### src/rtl/serial_deserializer.sv
// Serial-to-parallel receiver: assembles WIDTH-bit words MSB- or LSB-first and
// hands them out over a registered valid/ready port, stalling the serial source when full.
module serial_deserializer #(
    parameter int WIDTH = 64,
    localparam int CW = $clog2(WIDTH) + 1
) (
    input  logic             clk,
    input  logic             rst,
    input  logic             serial_in,
    input  logic             serial_valid,
    output logic             serial_ready,
    input  logic             shift_dir,
    input  logic             sync_clr,
    input  logic             err_clr,
    output logic [WIDTH-1:0] data_out,
    output logic             data_valid,
    input  logic             data_ready,
    output logic [CW-1:0]    bit_count,
    output logic             frame_err
);

    typedef enum logic {COLLECT, STALL} state_t;

    state_t            state_q, state_d;
    logic [WIDTH-1:0]  asm_q, asm_d;
    logic [WIDTH-1:0]  data_out_q, data_out_d;
    logic              data_valid_q, data_valid_d;
    logic              frame_err_q, frame_err_d;
    logic              order_q, order_d;
    logic [CW-1:0]     bit_count_q, bit_count_d;

    logic              accept;
    logic              last_bit;
    logic              out_free;
    logic              cur_order;
    logic [WIDTH-1:0]  shifted;

    assign serial_ready = !rst && (state_q == COLLECT);
    assign data_out     = data_out_q;
    assign data_valid   = data_valid_q;
    assign bit_count    = bit_count_q;
    assign frame_err    = frame_err_q;

    // Bit order is taken live on the first bit of a word, then held for the rest of it.
    always_comb begin
        accept    = serial_valid && serial_ready;
        cur_order = (bit_count_q == '0) ? shift_dir : order_q;
        shifted   = cur_order ? {serial_in, asm_q[WIDTH-1:1]}
                              : {asm_q[WIDTH-2:0], serial_in};
        last_bit  = (bit_count_q == CW'(WIDTH - 1));
        out_free  = !data_valid_q || data_ready;

        state_d      = state_q;
        asm_d        = asm_q;
        data_out_d   = data_out_q;
        data_valid_d = data_valid_q && !data_ready;
        frame_err_d  = err_clr ? 1'b0 : frame_err_q;
        order_d      = order_q;
        bit_count_d  = bit_count_q;

        case (state_q)
            COLLECT: begin
                if (sync_clr) begin
                    bit_count_d = '0;
                    asm_d       = '0;
                    if (bit_count_q != '0) begin
                        frame_err_d = 1'b1;
                    end
                end else if (accept) begin
                    asm_d   = shifted;
                    order_d = cur_order;
                    if (last_bit) begin
                        bit_count_d = '0;
                        if (out_free) begin
                            data_out_d   = shifted;
                            data_valid_d = 1'b1;
                        end else begin
                            state_d = STALL;
                        end
                    end else begin
                        bit_count_d = bit_count_q + CW'(1);
                    end
                end
            end
            STALL: begin
                // The held word only moves once the consumer takes the current one.
                if (data_ready) begin
                    data_out_d   = asm_q;
                    data_valid_d = 1'b1;
                    state_d      = COLLECT;
                end
            end
            default: begin
                state_d = COLLECT;
            end
        endcase
    end

    always_ff @(posedge clk) begin
        if (rst) begin
            state_q      <= COLLECT;
            asm_q        <= '0;
            data_out_q   <= '0;
            data_valid_q <= 1'b0;
            frame_err_q  <= 1'b0;
            order_q      <= 1'b0;
            bit_count_q  <= '0;
        end else begin
            state_q      <= state_d;
            asm_q        <= asm_d;
            data_out_q   <= data_out_d;
            data_valid_q <= data_valid_d;
            frame_err_q  <= frame_err_d;
            order_q      <= order_d;
            bit_count_q  <= bit_count_d;
        end
    end

endmodule

### config.mk
export PLATFORM = asap7
export DESIGN_NAME = serial_deserializer
export DESIGN_NICKNAME = d
export VERILOG_FILES = /design/src/rtl/serial_deserializer.sv
export SDC_FILE = /design/constraint.sdc
export NUM_CORES = 1
export LEC_CHECK = 0
export CAP_MARGIN = 15
export CORE_MARGIN = 1
export CORE_UTILIZATION = 40
export CORNER = BC
export DETAILED_ROUTE_END_ITERATION = 8
export DONT_BUFFER_PORTS = 1
export SYNTH_ARGS = -nofsm -noshare
export SYNTH_HDL_FRONTEND = slang
export SYNTH_SLANG_ARGS = --single-unit
### constraint.sdc
# times in ps, capacitances in fF
create_clock -name clk -period 660 [get_ports clk]
set_clock_uncertainty 15 [all_clocks]
set_input_delay 33 -clock clk [delete_from_list [all_inputs] [get_ports clk]]
set_output_delay 33 -clock clk [all_outputs]
set_load 2 [all_outputs]
==> flow_metrics.py, run 1 <==
metrics = {
    "global_routing": {
        "first_global_vias": 10100,
        "m2_usage_pct": 23.6,
        "overflow": 0,
        "grt_pass1_wl_mm": 5.40,
        "grt_usage_pct": 9.04,
        "grt.m3_usage_pct": 16.6,
        "use_m4_pct": 2.63,
        "busiest_layer": "M2",
        "grt_max_degree": 108,
    },
    "cts": {
        "cts_setup_buffers": 0,
        "cts_tree": "built",
        "htree_levels": 4,
        "clk_pin_slew_worst_paths_ps": 13,
        "cts_buffers": 17,
        "postCtsHoldBufs": 29,
        "clock_latency_ps": 65,
        "clockRootBuffer": "BUFx4",
        "cts_buffer_depth": 2,
        "cts.sinks": 139,
    },
    "critical_path": {
        "worstSetupPathType": "reg -> reg",
        "endpoint_kind": "flip-flop",
        "critPathTopFamily": "compound AO/OA/AOI/OAI gates",
        "cp_data_arrival_time_ps": 450,
        "path_cells": "INVx2, OA21x2, NAND3x2, BUFx6f, AOI221x1",
        "critPathMaxFanout": 68,
        "cp.required_ps": 700,
        "reg2reg_from": "state_q",
        "cp-start-kind": "flip-flop",
        "crit_path_top_delay_cell": "OA21x2",
        "critPathBufInv": 2,
        "setup.worst_path.start": "state_q",
        "max_stage_delay_ps": 96,
    },
    "outcome": {
        "status": "complete, but fails checks",
        "violations": "slew limit",
    },
    "drt": {
        "wirelength_mm": 3.50,
        "first_iter_violations": 365,
        "drc_errors": 0,
        "post_drt_via_cell_ratio": 9.51,
        "route.vias.total": 11400,
        "antenna_left": 0,
        "drtPass1Iterations": 4,
        "routedWlPerCell_um": 2.92,
    },
    "timing": {
        "rsz0062_at_grt": "no",
        "slew_viol_final": 71,
        "fin_crit_sh_pct": 62.2,
        "tns_ps": 0,
        "setup_slack_ps": 249,
        "hold_viol_final": 0,
        "fmax_mhz": 2440,
        "maxSlewHeadroom_pct": -22.0,
        "fin_crit_ps": 411,
        "finalSetupViolations": 0,
        "worst_pin_slew_ps": 390,
    },
    "die": {
        "initial_core_util_pct": 40.3,
        "die_x_um": 21.3,
        "core_area_sq_um": 369,
        "rows": 71,
        "pin_count": 82,
        "die_area_sq_um": 452,
        "die_h_um": 21.3,
    },
    "finish": {
        "area_delta_synth_final_pct": 1.74,
        "register_area_sq_um": 40.6,
        "nets": 1051,
        "drive_gt1_share_pct": 15.5,
        "final_core_util_pct": 41.0,
        "diodes": 0,
        "multi_input_area_sq_um": 90.1,
        "fillers": 1706,
    },
    "synth": {
        "syn_nets": 1140,
        "synth_top_cell_area_share_pct": 27.3,
        "avgSynthCellArea_sq_um": 0.131,
        "synth_xor_area_share_pct": 0,
        "synthTopCellsByCount": "192 x AND4x1, 147 x INVx1, 139 x DFFHQNx1, 129 x BUFx2, 127 x AOI211x1",
        "synth_area_sq_um": 148,
        "ys_ff_latch": 139,
        "yosysUniqueCellTypes": 29,
        "synth_comb_area_leader": "compound AO/OA/AOI/OAI gates",
        "synth_ff_type": "DFFHQNx1",
        "synth_warnings": 1,
        "synthTopCellsByArea": "DFFHQNx1 27%, AOI211x1 15%, AND4x1 13%",
        "synth_top_area_cell": "DFFHQNx1",
        "synth-simple-area-share_pct": 28.6,
        "synth_compound_gate_area_share_pct": 32.2,
        "synth_most_common_cell": "AND4x1",
        "syn-instance-count": 1132,
        "synth_async_sr_flop_share_pct": 0,
        "synthAdderAreaFrac_pct": 0,
        "synth-seq-area-share_pct": 27.3,
    },
    "pwr": {
        "p_leak_nw": 84.9,
        "peakVddDrop_v": 0.00206,
        "comb_power_share_pct": 17.1,
        "p_seq_share_pct": 38.9,
        "power_frac_clock_pct": 44.0,
        "p_int_mw": 0.632,
        "p_switching_mw": 0.232,
        "power_density_nw_per_um2": 5730,
        "switching_share_pct": 26.8,
    },
    "place": {
        "pre_cts_slack_ps": 249,
        "io_buffers": 0,
        "finalWeightedCongestion": 0.530,
        "hpwl_mm": 1.97,
    },
    "run": {
        "cap_violations": 0,
    },
    "hold_path": {
        "worstHoldStart": "shift_dir",
        "hp-class": "in -> reg",
    },
}
[cells in the final DEF (no fill, tap or decap), types with 5 or more instances in the layout]
| cell | count |
|---|---|
| AND4x1 | 191 |
| INVx1 | 145 |
| DFFHQNx1 | 137 |
| AOI211x1 | 127 |
| OR4x1 | 66 |
| OR2x2 | 65 |
| OR5x1 | 63 |
| AOI221x1 | 63 |
| OAI22x1 | 63 |
| BUFx2 | 28 |
| BUFx10 | 16 |
| BUFx3 | 9 |
| NAND2x1 | 7 |
| NOR2x1 | 7 |
| BUFx4f | 6 |
| OA211x2 | 5 |
[metal layers]
metal | up-vias | routed length [um]
M1 | 4269 | -
M2 | 6373 | 1490
M3 | 694 | 1630
M4 | 60 | 337
M5 | 0 | 42
M6 | 0 | 0
M7 | - | 0
[final timing paths]
path	end	slack [ps]	depth (start not counted)
worst min register to register	asm_q[45]	27	1
worst max register to register	data_out[59]	249	5
worst min-delay path	data_out[0]	2	4
worst max-delay path	data_out[59]	249	5
[power groups by stage]
stage | logic [mW] | registers, mW | clock network, mW
2_1_floorplan | 0.135 | 0.344 | 0
5_1_grt | 0.152 | 0.336 | 0.393
3_3_place_gp | 0.133 | 0.346 | 0
6_report | 0.148 | 0.336 | 0.381
3_5_place_dp | 0.133 | 0.346 | 0
4_1_cts | 0.144 | 0.336 | 0.383
[state kept, by name (all words and copies together), names as in the netlist]
signal and flops:
data_valid 1, order_q 1, bit_count 7, asm_q 64, data_out 64, frame_err 1
state_q 1
[metrics by stage]
stage               total power [mW]  hold slack [ps]  cells  instance area, sq um
global placement               0.479             17.5   1137                   143
finish                         0.864             1.56   1198                   151
detailed placement             0.479             17.4   1137                   143
global route                   0.881            0.874   1198                   151
CTS                            0.863            0.759   1198                   151
floorplan                      0.479             24.2   1132                   148
[worst register-to-register path, stage by stage (launching register included)]
cell and delay [ps]:
DFFHQNx2 43, INVx2 70, OA21x2 97, NAND3x2 97, BUFx6f 44, AOI221x1 36
[cells by family (layout without fill, tap and decap cells)]
| logic type | after synthesis | count (layout) |
|---|---|---|
| AO/OA/AOI/OAI | 281 | 281 |
| buffers and inverters | 297 | 221 |
| flip-flops | 139 | 139 |
| AND/OR/NAND/NOR | 415 | 415 |
[cell type report]
cell class	instances	share of cell area [%]
clock buffers	27	3.72
clock inverters	5	0.271
inverters	147	4.28
multi-input cells	696	59.7
flip-flops and latches	139	26.9
well taps	142	2.74
repair buffers	42	2.38
No activity file was read; power rests on OpenSTA's default activity.
==> run 2: changes to the inputs <==
--- a/config.mk
+++ b/config.mk
@@ -5,6 +5,7 @@
 export SDC_FILE = /design/constraint.sdc
 export NUM_CORES = 1
 export LEC_CHECK = 0
+export ABC_AREA = 1
 export CAP_MARGIN = 15
 export CORE_MARGIN = 1
 export CORE_UTILIZATION = 40
==> constraint.sdc (replaced) <==
# times in ps, capacitances in fF
create_clock -name clk -period 365 [get_ports clk]
set_clock_uncertainty 15 [all_clocks]
set_input_delay 18.25 -clock clk [delete_from_list [all_inputs] [get_ports clk]]
set_output_delay 18.25 -clock clk [all_outputs]
set_load 2 [all_outputs]
==> run 2 against run 1 <==
The flow now finishes without violations. Flip-flop and latch count unchanged. Sequential share of layout area is 3.0 points higher. Setup slack got worse by 200 ps. Total power rose by 76%. Final cell count is 0.75% higher. Count of clock-buffer cells in the layout down 2. Critical endpoint is now asm_q[30]. Largest cell class unchanged.
==> flow_metrics.py, run 2 <==
metrics = {
    "drt": {
        "post_drt_via_cell_ratio": 7.13,
        "drc_errors": 0,
        "drtPass1Iterations": 4,
        "routedWlPerCell_um": 2.07,
        "wirelength_mm": 2.50,
        "antenna_left": 0,
        "route.vias.total": 8607,
        "first_iter_violations": 99,
    },
    "critical_path": {
        "path_cells": "BUFx6f, NAND2x1, NAND2x1, BUFx2, INVx2, BUFx3, NAND2x1, AOI21x1, BUFx2",
        "cp_data_arrival_time_ps": 357,
        "endpoint_kind": "flip-flop",
        "cp.required_ps": 405,
        "crit_path_top_delay_cell": "DFFHQNx3",
        "crit_top_cell": "NAND2x1",
        "critPathBufInv": 5,
        "cp-start-kind": "flip-flop",
        "critPathMaxFanout": 66,
        "worstSetupPathType": "reg -> reg",
        "critPathTopFamily": "buffers and inverters",
        "max_stage_delay_ps": 52,
    },
    "synth": {
        "yosysUniqueCellTypes": 24,
        "synth_top_cell_area_share_pct": 31.6,
        "syn-instance-count": 1071,
        "synth_area_sq_um": 128,
        "synth_ff_type": "DFFHQNx1",
        "synthTopCellsByCount": "258 x AOI21x1, 206 x NAND2x1, 142 x INVx1, 139 x DFFHQNx1, 131 x OAI21x1",
        "synth_top_area_cell": "DFFHQNx1",
        "synth_warnings": 1,
        "synthTopCellsByArea": "DFFHQNx1 32%, AOI21x1 23%, NAND2x1 14%",
        "synth-seq-area-share_pct": 31.6,
        "syn_nets": 1079,
        "avgSynthCellArea_sq_um": 0.120,
        "ys_ff_latch": 139,
        "synth_most_common_cell": "AOI21x1",
        "synth_async_sr_flop_share_pct": 0,
    },
    "pwr": {
        "peakVddDrop_v": 0.00413,
        "power.total_mw": 1.52,
        "power_density_nw_per_um2": 11200,
        "p_leak_nw": 83.8,
    },
    "die": {
        "die_h_um": 19.9,
        "die_area_sq_um": 396,
        "pin_count": 82,
        "die_x_um": 19.9,
        "core_area_sq_um": 313,
        "initial_core_util_pct": 41.0,
        "rows": 65,
    },
    "global_routing": {
        "first_global_vias": 8063,
        "grt_usage_pct": 8.01,
        "grt_pass1_wl_mm": 4.03,
        "grt_max_degree": 67,
        "overflow": 0,
    },
    "cts": {
        "clock_latency_ps": 63,
        "clk_pin_slew_worst_paths_ps": 13,
        "cts_buffers": 17,
        "cts.sinks": 139,
        "cts_buffer_depth": 2,
        "htree_levels": 4,
        "cts_setup_buffers": 0,
        "postCtsHoldBufs": 37,
        "cts_tree": "built",
        "clockRootBuffer": "BUFx4",
    },
    "finish": {
        "stdcell_area_sq_um": 136,
        "layout_common_cells": "258 x AOI21x1, 206 x NAND2x1, 140 x INVx1",
        "area_delta_synth_final_pct": 6.01,
        "diodes": 0,
        "final_cells": 1207,
        "nets": 1072,
        "drive_gt1_share_pct": 11.0,
        "final_common_cell": "AOI21x1",
    },
    "timing": {
        "slew_viol_final": 0,
        "hold_viol_final": 0,
        "fin_crit_ps": 318,
        "maxSlewHeadroom_pct": 53.5,
        "fin_crit_sh_pct": 87.0,
        "rsz0062_at_grt": "no",
        "finalSetupViolations": 0,
        "tns_ps": 0,
        "worst_pin_slew_ps": 149,
        "fmax_mhz": 3150,
    },
    "place": {
        "finalWeightedCongestion": 0.521,
        "io_buffers": 0,
        "dp_cells": 1138,
        "postPlaceCellArea_sq_um": 127,
        "hpwl_mm": 1.55,
    },
    "outcome": {
        "status": "finished clean",
    },
    "run": {
        "cap_violations": 0,
    },
    "hold_path": {
        "hp-class": "in -> reg",
    },
}
run 2: changes by cell type in the layout (fill, tap and decap cells not counted), sizes merged, moves of 67 or more:
cell	before	now
NAND2	7	208
AOI211	127	0
OAI21	1	131
AOI21	4	258
AND4	192	0
OR4	67	0
run 2: routing by layer:
metal | vias up | wire, um | track usage (%)
M1 | 3455 | - | -
M2 | 4741 | 1030 | 18.5
M3 | 351 | 1190 | 15.6
M4 | 60 | 214 | 3.11
M5 | 0 | 65 | 1.78
M6 | 0 | 0 | 0
M7 | - | 0 | 0
run 2: metrics by stage:
stage | setup slack (ps) | utilization [%] | hold slack (ps)
floorplan | 144 | - | 8.56
global placement | 67.6 | 40.7 | 9.70
detailed placement | 65.1 | 40.7 | 10.1
CTS | 47.3 | 43.4 | 1.61
global route | 31.3 | 43.4 | 1.57
finish | 47.4 | 43.4 | 4.07
run 2: final timing paths:
check / slack [ps] / from / cells after the start / endpoint
worst max register to register: 47 / state_q / 9 / asm_q[30]
worst max-delay path: 47 / state_q / 9 / asm_q[30]
worst min register to register: 33 / asm_q[18] / 3 / data_out[18]
worst min-delay path: 4 / serial_valid / 6 / bit_count[0]
run 2: power breakdown:
| part | switching, mW | leakage, nW | internal, mW |
|---|---|---|---|
| Combinational | 0.187 | 55.7 | 0.0980 |
| Clock | 0.249 | 5.16 | 0.392 |
| Sequential | 0.00524 | 23.0 | 0.586 |
run 2: kinds of logic after synthesis:
kind of cell    count (synthesis)  share of synthesized area (%)
buf+inv                       233                           10.9
flops                         139                           31.6
simple gates                  298                           21.0
compound gates                401                           36.5
run 2: area by class of cell:
class                      instances  area [sq um]
clock buffer                      25          5.06
clock inverter                     7         0.539
fill                            1622           177
inverter                         147          6.56
multi-input combinational        699          73.7
sequential                       139          40.6
tap                              130          3.79
timing repair buffer              60          5.61
run 2: worst min-delay path, cell delays in order:
cell and delay [ps]:
BUFx2 12, NAND2x2 7, BUFx2 14, NOR2x2 11, OA21x2 18, OA21x2 11
==> run 3: changes to the inputs <==
==> constraint.sdc (replaced) <==
# times in ps, capacitances in fF
create_clock -name clk -period 340 [get_ports clk]
set_clock_uncertainty 15 [all_clocks]
set_input_delay 17 -clock clk [delete_from_list [all_inputs] [get_ports clk]]
set_output_delay 17 -clock clk [all_outputs]
set_load 2 [all_outputs]
==> run 3 against run 2 <==
Flip-flop and latch count unchanged. Total power is 5.9% higher. Via count is 0.40% higher. Critical endpoint is now asm_q[0]. Largest power group unchanged. Global-route usage hardly changed. Largest cell class unchanged. Non-clock buffer count down 1. Final cell count down 0.17%. Worst hold slack worse by 1.3 ps. Count of clock-buffer cells in the layout down 1. Sequential power is 7.3% higher.
==> flow_metrics.py, run 3 (synthesis results as in run 2) <==
metrics = {
    "outcome": {
        "status": "finished clean",
    },
    "critical_path": {
        "cp.required_ps": 381,
        "cp_data_arrival_time_ps": 332,
        "endpoint_kind": "flip-flop",
        "worstSetupPathType": "reg -> reg",
        "r2r_slack_ps": 49,
        "cp-start-kind": "flip-flop",
        "critPathMaxFanout": 32,
    },
    "cts": {
        "clk_pin_slew_worst_paths_ps": 12,
        "clockRootBuffer": "BUFx4",
        "postCtsHoldBufs": 38,
        "cts.sinks": 139,
        "htree_levels": 4,
        "cts_setup_buffers": 0,
        "clock_latency_ps": 64,
        "cts_buffer_depth": 2,
        "cts_tree": "built",
        "cts_buffers": 17,
    },
    "timing": {
        "maxSlewHeadroom_pct": 51.5,
        "fin_crit_sh_pct": 85.6,
        "tns_ps": 0,
        "fin_crit_ps": 291,
        "worst_pin_slew_ps": 155,
        "finalSetupViolations": 0,
        "slew_viol_final": 0,
        "rsz0062_at_grt": "no",
        "hold_viol_final": 0,
        "fmax_mhz": 3440,
    },
    "finish": {
        "fillers": 1646,
        "nets": 1071,
        "area_delta_synth_final_pct": 5.79,
        "layout_common_cells": "258 x AOI21x1, 206 x NAND2x1, 140 x INVx1",
        "drive_gt1_share_pct": 10.9,
        "final_common_cell": "AOI21x1",
        "diodes": 0,
        "final_cells": 1205,
    },
    "drt": {
        "post_drt_via_cell_ratio": 7.17,
        "drtPass1Iterations": 4,
        "routed.top_layer": "M5",
        "wirelength_mm": 2.50,
        "m3_length_mm": 1.18,
        "antenna_left": 0,
        "route.vias.total": 8641,
        "drc_errors": 0,
        "wl_m4_um": 216,
        "first_iter_violations": 118,
        "wl_m2_mm": 1.03,
        "routedWlPerCell_um": 2.07,
    },
    "place": {
        "hpwl_mm": 1.57,
        "finalWeightedCongestion": 0.515,
        "io_buffers": 0,
        "dp_cells": 1136,
    },
    "die": {
        "core_area_sq_um": 313,
        "rows": 65,
        "initial_core_util_pct": 41.0,
        "die_h_um": 19.9,
        "pin_count": 82,
        "die_area_sq_um": 396,
        "die_x_um": 19.9,
    },
    "run": {
        "cap_violations": 0,
    },
    "global_routing": {
        "first_global_vias": 8013,
        "grt_max_degree": 66,
        "overflow": 0,
        "grt_pass1_wl_mm": 4.02,
        "grt_usage_pct": 8.03,
    },
    "hold_path": {
        "hp-class": "in -> reg",
    },
    "pwr": {
        "peakVddDrop_v": 0.00403,
        "p_leak_nw": 83.7,
        "power_density_nw_per_um2": 11900,
    },
}
==> run 3: area by class of cell <==
type	count	area (sq um)	area share (%)
multi-input cells	699	73.7	54.4
flip-flops and latches	139	40.6	29.9
inverters	147	6.56	4.84
repair buffers	59	5.57	4.11
clock buffers	24	4.77	3.52
well taps	130	3.79	2.80
clock inverters	7	0.598	0.441
==> run 3: worst paths after layout <==
| check | cells after the start | from | end |
|---|---|---|---|
| worst max-delay path | 10 | bit_count[0] | asm_q[0] |
| worst min-delay path | 6 | serial_valid | bit_count[0] |
| worst max register to register | 10 | bit_count[0] | asm_q[0] |
| worst min register to register | 3 | asm_q[10] | data_out[10] |
==> run 3: metal layers <==
metal  track usage [%]  up-vias
M1                   -     3452
M4                3.14       75
M2                18.5     4749
M7                   0        -
M5                2.17        0
M3                15.4      365
M6                   0        0
==> run 3: stage by stage <==
step / total power, mW / util, % / cell area (sq um) / hold WS (ps) / setup WS [ps]
finish: 1.61 / 43.3 / 136 / 2.81 / 49.1
global route: 1.65 / 43.3 / 136 / 1.36 / 37.5
detailed placement: 0.939 / 40.7 / 127 / 9.10 / 84.9
CTS: 1.62 / 43.3 / 136 / 0.354 / 51.9
global placement: 0.938 / 40.7 / 127 / 8.45 / 88.3
floorplan: 0.924 / - / 128 / 7.31 / 119
==> run 3: critical path, stage by stage (launching register included) <==
cell      delay [ps]
DFFHQNx1          48
NAND2x1           23
NOR2x2            19
NAND3x2           37
BUFx6f            31
AOI21x1           12
BUFx2             20
OR3x1             20
BUFx2             14
AOI21x1            8
BUFx2             17
==> run 3: power by group <==
group | switching [mW] | leakage [nW] | internal (mW)
clock | 0.264 | 4.96 | 0.402
sequential | 0.00555 | 23.0 | 0.629
combinational | 0.200 | 55.7 | 0.105
